[src/rtl/booth_seq_divider.sv]
// Sequential signed restoring divider: one shift/subtract step per cycle on the
// magnitudes, sign correction and special cases resolved in a final FIX cycle.
module booth_seq_divider #(
  parameter int WIDTH_DIV = 8
) (
  input  logic                 clk,
  input  logic                 rst,
  input  logic                 i_start,
  input  logic [WIDTH_DIV-1:0] i_dividend,
  input  logic [WIDTH_DIV-1:0] i_divisor,
  output logic                 o_busy,
  output logic                 o_done,
  output logic [WIDTH_DIV-1:0] o_quotient,
  output logic [WIDTH_DIV-1:0] o_remainder,
  output logic                 o_div_by_zero,
  output logic                 o_overflow
);

  localparam int unsigned CW = $clog2(WIDTH_DIV + 1);
  localparam logic [WIDTH_DIV-1:0] MIN_NEG = {1'b1, {(WIDTH_DIV-1){1'b0}}};

  typedef enum logic [1:0] {
    IDLE = 2'd0,
    CALC = 2'd1,
    FIX  = 2'd2,
    DONE = 2'd3
  } state_t;

  state_t               state;
  logic [WIDTH_DIV-1:0] q_reg;
  logic [WIDTH_DIV-1:0] d_reg;
  // Partial remainder is always below the divisor magnitude (<= 2^(W-1)), so the
  // top bit of the nominal W+1-bit remainder is never set and is not stored.
  logic [WIDTH_DIV-1:0] r_reg;
  logic [CW-1:0]        cnt;
  logic                 sign_a;
  logic                 sign_b;
  logic                 dz_hold;
  logic                 ov_hold;
  logic [WIDTH_DIV-1:0] dividend_hold;

  logic [WIDTH_DIV:0]   t;

  always_comb begin
    t = {r_reg, q_reg[WIDTH_DIV-1]} - {1'b0, d_reg};
  end

  always_ff @(posedge clk or posedge rst) begin
    if (rst) begin
      state         <= IDLE;
      q_reg         <= '0;
      d_reg         <= '0;
      r_reg         <= '0;
      cnt           <= '0;
      sign_a        <= 1'b0;
      sign_b        <= 1'b0;
      dz_hold       <= 1'b0;
      ov_hold       <= 1'b0;
      dividend_hold <= '0;
      o_busy        <= 1'b0;
      o_done        <= 1'b0;
      o_quotient    <= '0;
      o_remainder   <= '0;
      o_div_by_zero <= 1'b0;
      o_overflow    <= 1'b0;
    end else begin
      case (state)
        IDLE: begin
          if (i_start) begin
            sign_a        <= i_dividend[WIDTH_DIV-1];
            sign_b        <= i_divisor[WIDTH_DIV-1];
            q_reg         <= i_dividend[WIDTH_DIV-1] ? -i_dividend : i_dividend;
            d_reg         <= i_divisor[WIDTH_DIV-1]  ? -i_divisor  : i_divisor;
            r_reg         <= '0;
            cnt           <= '0;
            dividend_hold <= i_dividend;
            dz_hold       <= (i_divisor == '0);
            ov_hold       <= (i_dividend == MIN_NEG) && (i_divisor == '1);
            o_busy        <= 1'b1;
            state         <= CALC;
          end
        end
        CALC: begin
          // The extra settle cycle at cnt == WIDTH_DIV keeps done on edge W+2.
          if (cnt == CW'(WIDTH_DIV)) begin
            state <= FIX;
          end else begin
            if (t[WIDTH_DIV]) begin
              r_reg <= {r_reg[WIDTH_DIV-2:0], q_reg[WIDTH_DIV-1]};
              q_reg <= {q_reg[WIDTH_DIV-2:0], 1'b0};
            end else begin
              r_reg <= t[WIDTH_DIV-1:0];
              q_reg <= {q_reg[WIDTH_DIV-2:0], 1'b1};
            end
            cnt <= cnt + 1'b1;
          end
        end
        FIX: begin
          if (dz_hold) begin
            o_quotient    <= '1;
            o_remainder   <= dividend_hold;
            o_div_by_zero <= 1'b1;
            o_overflow    <= 1'b0;
          end else if (ov_hold) begin
            o_quotient    <= MIN_NEG;
            o_remainder   <= '0;
            o_div_by_zero <= 1'b0;
            o_overflow    <= 1'b1;
          end else begin
            o_quotient    <= (sign_a ^ sign_b) ? -q_reg : q_reg;
            o_remainder   <= sign_a ? -r_reg : r_reg;
            o_div_by_zero <= 1'b0;
            o_overflow    <= 1'b0;
          end
          o_done <= 1'b1;
          state  <= DONE;
        end
        DONE: begin
          o_done <= 1'b0;
          o_busy <= 1'b0;
          state  <= IDLE;
        end
        default: state <= IDLE;
      endcase
    end
  end

endmodule
[config.mk]
export PLATFORM = asap7
export DESIGN_NAME = booth_seq_divider
export DESIGN_NICKNAME = d
export VERILOG_FILES = /design/src/rtl/booth_seq_divider.sv
export SDC_FILE = /design/constraint.sdc
export NUM_CORES = 1
export LEC_CHECK = 0
export ABC_AREA = 1
export BUFFER_PORTS_ARGS = -buffer_cell BUFx4_ASAP7_75t_R
export CAP_MARGIN = 10
export CORE_MARGIN = 0.5
export CORE_UTILIZATION = 55
export CORNER = WC
export CTS_CLUSTER_DIAMETER = 5
export DETAILED_ROUTE_END_ITERATION = 10
export GPL_ROUTABILITY_DRIVEN = 0
export MAX_ROUTING_LAYER = M5
export PLACE_DENSITY = 0.76
export SLEW_MARGIN = 20
export SYNTH_ARGS = -nofsm -noshare
export SYNTH_HDL_FRONTEND = slang
export SYNTH_SLANG_ARGS = --single-unit
[constraint.sdc]
# times in ps, capacitances in fF
create_clock -name clk -period 610 [get_ports clk]
set_input_delay 30.5 -clock clk [delete_from_list [all_inputs] [get_ports clk]]
set_output_delay 30.5 -clock clk [all_outputs]
set_load 3 [all_outputs]
Yosys cells after proc, flatten, opt, wreduce, memory -nomap -nowiden
Index checks and enable logic that the tools add are counted.
Widths: inputs -> output; s select.
{ "word_totals": {"reg_bits": 62, "inputBits": 19, "output_inout_bits": 20} }
{ "op_classes": {"n_addsub": 6, "eq_ne": 9, "n_mux": 28, "bitwise_logic": 1, "n_reduce_logical": 10} }
{ "ops": {"columns": ["cell", "n"], "rows": [
  ["$mux 8", 13],
  ["$neg 8->8", 4],
  ["$pmux 8 s2", 2],
  ["$eq 8x8->1 const B", 2],
  ["$sub 9x8->9", 1],
  ["$logic_not 8->1", 1],
  ["$mux 4", 2],
  ["$pmux 2 s4", 1],
  ["$pmux 4 s2", 1],
  ["$ne 2x2->1 const B", 3],
  ["$reduce_and 2->1", 3],
  ["$reduce_bool 2->1", 3],
  ["$mux 1", 5],
  ["$add 4x1->4 const B", 1],
  ["$eq 2x2->1 const B", 2],
  ["$eq 4x4->1 const B", 1],
  ["$mux 2", 2],
  ["$pmux 1 s2", 2],
  ["$reduce_and 3->1", 1],
  ["$eq 2x1->1 const B", 1],
  ["$logic_not 2->1", 1],
  ["$logic_and 1x1->1", 1],
  ["$xor 1x1->1", 1]
]} }

Depth between registers and ports, before layout
Gate-level depths: netlist of run 1.
{ "logic_depth": {"ltp_word": 4, "depth_mapped": 10} }

Least setup slack after synthesis of run 1
No wires, ideal clock.
{ "synth_path": {"kind": "reg2reg", "startpoint": "register q_reg[7]", "endpoint": "register r_reg[1]", "setup_time_ps": 37.7, "t_arrival_ps": 464.7, "required_ps": 572.3, "setup_slack_ps": 107.6, "stages_incl_launch_ff": 11, "n_path_buf": 0, "period_less_slack_ps": 502.4, "path_cell_list": "DFFASRHQNx1 > INVx1 > NOR2x1 > FAx1 > INVx1 > AOI21x1 > OAI21x1 > OAI21x1 > XOR2x2 > NOR2x1 > OAI21x1"} }
{ "synth_via": {"elab_chain_len": 4} }
{ "synth_lines": {"columns": ["element", "line", "text"], "rows": [
  ["start: declaration", "30", "logic [WIDTH_DIV-1:0] q_reg;"],
  ["start signal: assignment", "72", "q_reg <= i_dividend[WIDTH_DIV-1] ? -i_dividend : i_dividend;"],
  ["start signal: assignment", "90", "q_reg <= {q_reg[WIDTH_DIV-2:0], 1'b0};"],
  ["start signal: assignment", "93", "q_reg <= {q_reg[WIDTH_DIV-2:0], 1'b1};"],
  ["$sub 9x8->9", "45", "t = {r_reg, q_reg[WIDTH_DIV-1]} - {1'b0, d_reg};"],
  ["$mux 8", "88", "if (t[WIDTH_DIV]) begin"],
  ["$mux 8", "85", "if (cnt == CW'(WIDTH_DIV)) begin"],
  ["$pmux 8 s2", "67", "case (state)"],
  ["end signal: assignment", "89", "r_reg <= {r_reg[WIDTH_DIV-2:0], q_reg[WIDTH_DIV-1]};"],
  ["end signal: assignment", "92", "r_reg <= t[WIDTH_DIV-1:0];"],
  ["end: declaration", "34", "logic [WIDTH_DIV-1:0] r_reg;"]
]} }
No other way between the ends. The select of a mux whose other input is x is not followed.
A chain may end at the register's enable or synchronous reset.

Worst setup path after layout of run 1
{ "layout_path": {"startpoint": "register q_reg[7]", "endpoint": "register r_reg[6]"} }
The elaborated chain is that of the path after synthesis.

==> impl_results.md, run 1 <==
- Run status: finished, final reports clean
- Setup bufs post-CTS: 0
- DR vias: 4,357
- Worst R2R Setup Slack: 70 ps
- Sequential fraction of the synthesis area: 0.383
- GRT Total Usage: 0.144
- Worst path most repeated cell: OAI21x1
- Hold crit path type: in2async
- Num rows: 38
- Fin crit share: 0.885
- Post-Synthesis Cells: 468
- Number of global-route vias before repair: 4,147
- CP max stage delay: 124 ps
- WP data arrival: 603 ps
- FFs w/ async S/R, synth: 1.00
- Worst-Skew Late Latency: 97 ps
- H-tree Lvls: 3
- CTS tree: built
- R2R depth: 10
- Dominant synthesized flop cell: DFFASRHQNx1
- Vias/cell: 6.44
- Worst Skew: 10.8 ps
- Antenna cells: 0
- Post-route setup slack: 69.9 ps
- Wirelength, routed: 1140 um
- Die span in y: 11.5 um
- Yosys warns: 1
- Mapped Avg Cell Area: 0.129 um2
- Least-Margin Pin Slew: 232 ps
- Worst R2R Start: q_reg[7]
- Initial Util: 0.564
- Reg2reg end: r_reg[6]
- CP Capture Type: register
- Area Overhead vs Synth: 19.1%
- Post-Syn Area: 60.3 um2
- Core area: 107 um2
- Critical-path maximum fanout: 9
- Critical Path RT: 673 ps
- Pin count of the biggest net entering global routing: 46
- Ports: 39
- Dpl ws: 79.6 ps
- Share of layout cells above drive strength 1: 0.245
- Area contributors post-synth: DFFASRHQNx1, NOR2x1, OAI21x1
- Share of the synthesized area in the top cell type: 0.383
- Worst path slowest cell: DFFASRHQNx1
- Grt ovf: 0
- Worst-path clk slew: 58 ps
- RSZ-0062 raised after global routing: no
- Final Max Tran Viols: 0
- Setup Crit Path Kind: reg2reg
- Die Wd: 11.5 um
- Seq cells post-synth: 61
- Max rail drop VDD: 4.25 mV
- Final hold vios: 0
- Filler Cell Count: 571
- Critical Path Start Type: register
- Yosys cell types: 33
- Setup TNS Final: 0 ps
- WL/cell: 1.68 um
- DRT Pass-1 Iters: 4
- Tot Pwr: 722 uW
- Worst path cell trace: INVx1 > NOR2x1 > FAx1 > INVx1 > AOI21x1 > OAI21x1 > OAI21x1 > XOR2x2 > NOR2x1 > OAI21x1
- Slew HR: 0.275
- Fmax: 1850 MHz
- Final setup fails: 0
- Remaining DRCs: 0
- Area of the die: 132 um2
- Nets: 616
- First-pass GRT wire length: 1900 um
- Maximum root-to-sink buffer count: 2
- Sink Count: 61
- Dominant cell type by area after synthesis: DFFASRHQNx1
- Root buf cell: BUFx2
- Fin crit period: 540 ps
- Pleak: 635 nW
- Core Util, Final: 0.672
- Cts bufs inserted: 9
- Max Cap Viol: 0
- P per Cell Area: 10,000 nW/um2
- I/O Buffers: 38
- DRT iter0 DRCs: 141
- Post-route ant nets: 0
- Post-DP HPWL: 878 um
## worst max-delay path: cells and delay by family, from the launching register on
family,cells,cell delay (ps)
DFF,1,124
AOI/OAI and AO/OA,4,103
buffers and inverters,2,83
and+or+nand+nor,2,72
xor gates and xnor gates,1,69
adders and majority gates,1,56
## stage by stage
step                      instance area [um2]  hold slack (ps)  std cells
after floorplan                          63.0             41.1        528
after global placement                   68.1             80.3        631
after detailed placement                 68.1             80.5        631
after CTS                                71.6            0.428        673
after global routing                     71.9             3.11        677
final                                    71.9             2.13        677
## cell usage after synthesis, types with 9 or more instances
cell,n
OA21x2,14
NOR2x1,59
DFFASRHQNx1,61
NAND2x1,42
BUFx2,9
AO21x1,45
OAI21x1,36
AND2x2,9
AND3x1,12
AOI21x1,20
INVx1,82
XOR2x2,22
## worst max-delay path by stage
stage | end | slack [ps] | start | depth (start not counted)
final | r_reg[6] | 70 | q_reg[7] | 10
after global routing | r_reg[6] | 44 | q_reg[7] | 10
after CTS | r_reg[6] | 70 | q_reg[7] | 10
after detailed placement | r_reg[6] | 80 | q_reg[7] | 10
after global placement | r_reg[1] | 88 | q_reg[7] | 10
after floorplan | r_reg[1] | 108 | q_reg[7] | 10
## layer usage
layer	track usage	wire length (um)	vias to the layer above	share of wire
M7	-	0	-	0
M6	-	0	0	0
M5	0.0243	22	0	0.019
M4	0.0250	104	24	0.091
M3	0.229	585	211	0.51
M2	0.261	427	2425	0.37
M1	-	-	1697	-
## power by group
| part | internal [mW] | switching [mW] | total [mW] |
|---|---|---|---|
| sequential | 0.151 | 0.0467 | 0.198 |
| combinational | 0.209 | 0.255 | 0.464 |
| clock | 0.0214 | 0.0380 | 0.0595 |
## cell usage in the layout (no fill, tap or decap)
cell type and instances:
BUFx4 38, CKINVDCx5p33 1, AO21x1 45, OR3x1 4, INVx1 81, INVx3 4
NOR3x1 1, INVx5 1, AND3x1 12, AND5x1 1, AO32x1 2, NAND2x1 42
XOR2x2 22, FAx1 1, OAI22x1 8, OA21x2 14, NOR2x1 59, OAI21x1 36
XNOR2x2 1, NAND2x2 2, INVx4 3, OR4x1 3, BUFx2 43, NOR2x2 2
AOI22x1 2, DFFASRHQNx1 61, AND2x2 9, AND4x1 1, AOI21x1 20, BUFx10 1
NAND3x1 2, TIEHIx1 61, INVx2 6, AO22x1 4, AO221x1 8
## final cells by class
type	instances	area [um2]	area share
timing repair buffer	72	6.36	0.0884
inverter	90	4.13	0.0574
clock inverter	6	0.744	0.0103
tie	61	2.67	0.0371
sequential	61	23.1	0.322
tap	76	2.22	0.0308
multi-input combinational	301	31.8	0.442
clock buffer	10	0.860	0.0120
## what timing repair did
action,in CTS,in global routing
hold buffers,26,4
hold endpoints to repair,62,4
resized for setup,0,0
## cell families after synthesis
| group | after synthesis | share of synthesized area |
|---|---|---|
| compound gates | 139 | 0.253 |
| xor+xnor | 23 | 0.0611 |
| fa+ha+maj | 1 | 0.00338 |
| buf+inv | 105 | 0.0894 |
| flops | 61 | 0.383 |
| other cells | 1 | 0.000725 |
| simple gates | 138 | 0.209 |
No activity file was read; power rests on OpenSTA's default activity.
==> run 2: changes to the inputs <==
Settings changed: PLACE_DENSITY 0.76 to 0.81.
==> impl_results.md, run 2 (synthesis gave the netlist of run 1 again) <==
- CTS tree: built (unchanged)
- Die span in y: 11.5 um (unchanged)
- Worst path slowest cell: DFFASRHQNx1 (unchanged)
- Post-route ant nets: 0 (unchanged)
- Setup Crit Path Kind: reg2reg (unchanged)
- Pleak: 632 nW (was 635 nW)
- Wirelength, routed: 1140 um (about the same)
- First-pass GRT wire length: 1910 um (was 1900 um)
- Critical-path maximum fanout: 9 (unchanged)
- Root buf cell: BUFx2 (unchanged)
- Worst Skew: 10.4 ps (was 10.8 ps)
- Commonest cells after routing, fill and taps aside: INVx1, DFFASRHQNx1, TIEHIx1 (unchanged)
- DR vias: 4,365 (was 4,357)
- Levels on crit path: 10 (unchanged)
- Initial Util: 0.564 (unchanged)
- Worst-Skew Late Latency: 97 ps (about the same)
- Final hold vios: 0 (unchanged)
- Fin crit share: 0.891 (was 0.885)
- Critical Path Start Type: register (unchanged)
- DRT Pass-1 Iters: 4 (unchanged)
- Vias/cell: 6.48 (was 6.44)
- Fmax: 1840 MHz (was 1850 MHz)
- H-tree Lvls: 3 (unchanged)
- Post_cts resized: 0 (unchanged)
- Antenna cells: 0 (unchanged)
- Post-DP HPWL: 883 um (was 878 um)
- Core Util, Final: 0.668 (was 0.672)
- Cts hold-fix bufs: 22 (was 26)
- Slew HR: 0.294 (was 0.275)
- Tot Pwr: 723 uW (was 722 uW)
- Final Max Tran Viols: 0 (unchanged)
- Least-Margin Pin Slew: 226 ps (was 232 ps)
- Maximum root-to-sink buffer count: 2 (unchanged)
- WP data arrival: 608 ps (was 603 ps)
- Num rows: 38 (unchanged)
- WL/cell: 1.70 um (was 1.68 um)
- Setup bufs post-CTS: 0 (unchanged)
- Die Wd: 11.5 um (unchanged)
- Cts bufs inserted: 9 (unchanged)
- I/O Buffers: 38 (unchanged)
- Non-filler cells, final: 674 (was 677)
- Sink Count: 61 (unchanged)
- Hold crit path type: in2reg (was in2async)
- GRT Total Usage: 0.145 (was 0.144)
- Max rail drop VDD: 3.89 mV (was 4.25 mV)
- Area of the die: 132 um2 (unchanged)
- Critical Path RT: 674 ps (was 673 ps)
- Worst path most repeated cell: OAI21x1 (unchanged)
- Worst-path clk slew: 48 ps (was 58 ps)
- DRT iter0 DRCs: 118 (was 141)
- Worst path cell trace: INVx1 > NOR2x1 > FAx1 > INVx1 > AOI21x1 > OAI21x1 > OAI21x1 > XOR2x2 > NOR2x1 > OAI21x1 (unchanged)
- Commonest non-fill, non-tap cell in the layout: INVx1 (unchanged)
- Area Overhead vs Synth: 18.4% (was 19.1%)
- Run status: finished, final reports clean (unchanged)
- Share of layout cells above drive strength 1: 0.241 (was 0.245)
- Ports: 39 (unchanged)
- R2R depth: 10 (unchanged)
- Nets: 613 (was 616)
- P per Cell Area: 10,100 nW/um2 (was 10,000 nW/um2)
- CP Capture Type: register (unchanged)
- Pin count of the biggest net entering global routing: 46 (unchanged)
- Fin crit period: 543 ps (was 540 ps)
- Post-Place Cells: 631 (unchanged)
- CP Buf/Inv Count: 2 (unchanged)
- CP max stage delay: 123 ps (was 124 ps)
- Max Cap Viol: 0 (unchanged)
- Remaining DRCs: 0 (unchanged)
- Core area: 107 um2 (unchanged)
- Family with the most delay on the worst path: flip-flops (unchanged)
- Final setup fails: 0 (unchanged)
- RSZ-0062 raised after global routing: no (unchanged)
- Filler Cell Count: 558 (was 571)
- Grt ovf: 0 (unchanged)
- Setup TNS Final: 0 ps (unchanged)
- WHS Path Cells: 4
- Number of global-route vias before repair: 4,121 (was 4,147)
## run 2: cell count changes in the layout (fill, tap and decap cells not counted), sizes merged
cell / delta
CKINVDC: -1
INV: -2
## run 2: per-layer routing
| layer | global-route usage | wire length [um] |
|---|---|---|
| M7 | - | 0 |
| M2 | 0.257 | 396 |
| M4 | 0.0259 | 114 |
| M3 | 0.233 | 606 |
| M5 | 0.0286 | 25 |
| M6 | - | 0 |
## run 2: worst min-delay path: cells and delay by family
| family | cells | cell delay, ps |
|---|---|---|
| AO/OA/AOI/OAI | 1 | 15 |
| buffers and inverters | 2 | 47 |
| AND/OR/NAND/NOR | 1 | 39 |
## run 2: cell type report
cell class | count | area (um2) | area share
Inverter | 90 | 4.13 | 0.0577
Tap cell | 76 | 2.22 | 0.0310
Clock buffer | 13 | 1.18 | 0.0165
Clock inverter | 3 | 0.219 | 0.00306
Multi-Input combinational cell | 301 | 31.8 | 0.445
Sequential cell | 61 | 23.1 | 0.324
Tie cell | 61 | 2.67 | 0.0373
Timing Repair Buffer | 69 | 6.14 | 0.0859
## run 2: power breakdown
group	switching, mW	total (mW)	internal [mW]
Sequential	0.0481	0.199	0.151
Clock	0.0332	0.0585	0.0253
Combinational	0.256	0.465	0.208
## run 2: stage by stage
| step | hold WS [ps] | cell area [um2] | worst slack (ps) |
|---|---|---|---|
| floorplan | 41.1 | 63.0 | 108 |
| global placement | 80.5 | 68.1 | 87.5 |
| detailed placement | 80.6 | 68.1 | 75.9 |
| CTS | 0.338 | 71.1 | 67.5 |
| global route | 0.524 | 71.5 | 44.2 |
| finish | 7.13 | 71.5 | 66.5 |
## run 2: final timing paths
kind / startpoint / endpoint / slack [ps]
max reg2reg: q_reg[7] / r_reg[1] / 67
min reg2reg: o_quotient[2] / o_quotient[2] / 86
max: q_reg[7] / r_reg[1] / 67
min in group asynchronous: rst / o_quotient[2] / 10
min: i_start / state[0] / 7
max in group asynchronous: rst / q_reg[1] / 440
==> run 3: changes to the inputs <==
Settings changed: CELL_PAD_IN_SITES_DETAIL_PLACEMENT set to 0, CELL_PAD_IN_SITES_GLOBAL_PLACEMENT set to 1, CORE_UTILIZATION 55 to 48, PLACE_DENSITY 0.81 to 0.87.
==> impl_results.md, run 3 (synthesis gave the netlist of run 1 again) <==
- Run status: finished, final reports clean (unchanged)
- Number of global-route vias before repair: 4,003 (was 4,121)
- Vias/cell: 6.40 (was 6.48)
- Post_cts resized: 0 (unchanged)
- Pin count of the biggest net entering global routing: 49 (was 46)
- GR Util M4: 0.0225 (was 0.0259)
- Worst R2R Start: q_reg[7] (unchanged)
- Cell Int Power: 389 uW (was 385 uW)
- Worst R2R Setup Slack: 78 ps (was 67 ps)
- Ports: 39 (unchanged)
- First-pass GRT wire length: 1860 um (was 1910 um)
- WL/cell: 1.68 um (was 1.70 um)
- DR vias: 4,256 (was 4,365)
- Post-Place Cells: 636 (was 631)
- Top Usage Layer GRT: M2 (unchanged)
- Fin crit share: 0.873 (was 0.891)
- Post-DP HPWL: 878 um (was 883 um)
- Clock network fraction of design power: 0.091 (was 0.081)
- Reg area: 23.1 um2 (unchanged)
- Area of the die: 149 um2 (was 132 um2)
- Final hold vios: 0 (unchanged)
- Root buf cell: BUFx4 (was BUFx2)
- Cts hold-fix bufs: 13 (was 22)
- Wirelength, routed: 1110 um (was 1140 um)
- Setup TNS Final: 0 ps (unchanged)
- P per Cell Area: 10,300 nW/um2 (was 10,100 nW/um2)
- M2 Use GR: 0.235 (was 0.257)
- Non-filler cells, final: 665 (was 674)
- Reg2reg end: r_reg[6] (was r_reg[1])
- Seq pwr share: 0.274 (was 0.276)
- Max Cap Viol: 0 (unchanged)
- CP Capture Type: register (unchanged)
- Post-route ant nets: 0 (unchanged)
- Critical Path Start Type: register (unchanged)
- Cts bufs inserted: 9 (unchanged)
- Hold Path Sink: dividend_hold[6] (was state[0])
- Max rail drop VDD: 5.21 mV (was 3.89 mV)
- Antenna cells: 0 (unchanged)
- Worst-Skew Late Latency: 91 ps (was 97 ps)
- Fin crit period: 532 ps (was 543 ps)
- Maximum root-to-sink buffer count: 2 (unchanged)
- Commonest cells after routing, fill and taps aside: INVx1, DFFASRHQNx1, TIEHIx1 (unchanged)
- Final setup fails: 0 (unchanged)
- WHS Path Cells: 3 (was 4)
- RSZ-0062 raised after global routing: no (unchanged)
- Die Wd: 12.2 um (was 11.5 um)
- Setup Crit Path Kind: reg2reg (unchanged)
- Grt ovf: 0 (unchanged)
- Pleak: 622 nW (was 632 nW)
- Worst hold slack: 6.87 ps (was 7.13 ps)
- R2R depth: 10 (unchanged)
- Filler Cell Count: 683 (was 558)
- H-tree Lvls: 3 (unchanged)
- I/O Buffers: 38 (unchanged)
- Final Cell Area: 70.7 um2 (was 71.5 um2)
- Num rows: 41 (was 38)
- Slew HR: 0.259 (was 0.294)
- Critical Path RT: 671 ps (was 674 ps)
- Initial Util: 0.490 (was 0.564)
- GRT Total Usage: 0.127 (was 0.145)
- Hold path start: i_dividend[6] (was i_start)
- Net Switching: 336 uW (was 337 uW)
- Sw Ratio: 0.463 (was 0.467)
- Post-route setup slack: 77.7 ps (was 66.5 ps)
- Final Max Tran Viols: 0 (unchanged)
- WP data arrival: 593 ps (was 608 ps)
- CTS tree: built (unchanged)
- Nets: 598 (was 613)
- Worst Skew: 6.11 ps (was 10.4 ps)
- Core area: 123 um2 (was 107 um2)
- Commonest non-fill, non-tap cell in the layout: INVx1 (unchanged)
- Fmax: 1880 MHz (was 1840 MHz)
- Die span in y: 12.2 um (was 11.5 um)
- Worst-path clk slew: 33 ps (was 48 ps)
- Combinational Power Share: 0.635 (was 0.643)
- M3 usage: 0.197 (was 0.233)
- Area Overhead vs Synth: 17.2% (was 18.4%)
- Least-Margin Pin Slew: 237 ps (was 226 ps)
- Setup bufs post-CTS: 0 (unchanged)
- DRT Pass-1 Iters: 4 (unchanged)
- Hold crit path type: in2reg (unchanged)
- Cell area after placement: 68.2 um2 (was 68.1 um2)
- Multi-input gate area: 31.8 um2 (unchanged)
- Share of layout cells above drive strength 1: 0.221 (was 0.241)
- Critical-path maximum fanout: 9 (unchanged)
- DRT iter0 DRCs: 80 (was 118)
- Sink Count: 61 (unchanged)
- Remaining DRCs: 0 (unchanged)
- Dpl ws: 75.4 ps (was 75.9 ps)
[run 3: cell types whose count changed in the layout (fill, tap and decap cells not counted)]
cell | previous run | this run
BUFx2 | 42 | 17
BUFx4 | 38 | 47
BUFx8 | 1 | 0
INVx4 | 1 | 2
INVx5 | 0 | 1
[run 3: cell type report]
type / instances / area share
tie cells: 61 / 0.0377
multi-input cells: 301 / 0.449
well taps: 82 / 0.0338
repair buffers: 54 / 0.0713
clock inverters: 5 / 0.00577
inverters: 90 / 0.0583
clock buffers: 11 / 0.0169
flip-flops and latches: 61 / 0.327
[run 3: layer usage]
| layer | part of all wire | routed length, um | vias up |
|---|---|---|---|
| M7 | 0 | 0 | - |
| M6 | 0 | 0 | 0 |
| M5 | 0.022 | 24 | 0 |
| M4 | 0.079 | 88 | 34 |
| M3 | 0.50 | 557 | 185 |
| M2 | 0.40 | 444 | 2376 |
| M1 | - | - | 1661 |
[run 3: how the worst max path moves through the flow]
stage	start	to	depth (start not counted)
CTS	q_reg[7]	r_reg[6]	10
floorplan	q_reg[7]	r_reg[1]	10
global route	q_reg[7]	r_reg[6]	10
finish	q_reg[7]	r_reg[6]	10
detailed placement	q_reg[7]	r_reg[6]	10
global placement	q_reg[7]	r_reg[1]	10
[run 3: stage by stage]
stage	total power, mW	utilization
after detailed placement	0.660	0.554
after global routing	0.758	0.574
after CTS	0.728	0.574
after global placement	0.654	0.554
after floorplan	0.599	-
final	0.725	0.574
[run 3: worst max-delay path, stage by stage (launching register included)]
cell	delay (ps)
DFFASRHQNx1	120
INVx1	48
NOR2x1	37
FAx1	55
INVx1	36
AOI21x1	33
OAI21x1	21
OAI21x1	26
XOR2x2	69
NOR2x1	34
OAI21x1	23
[run 3: power groups by stage]
stage | clock network [mW] | logic (mW) | registers (mW)
after floorplan | 0 | 0.409 | 0.189
after CTS | 0.0672 | 0.462 | 0.199
final | 0.0663 | 0.460 | 0.199
after global routing | 0.0704 | 0.485 | 0.202
after detailed placement | 0 | 0.459 | 0.201
after global placement | 0 | 0.453 | 0.200
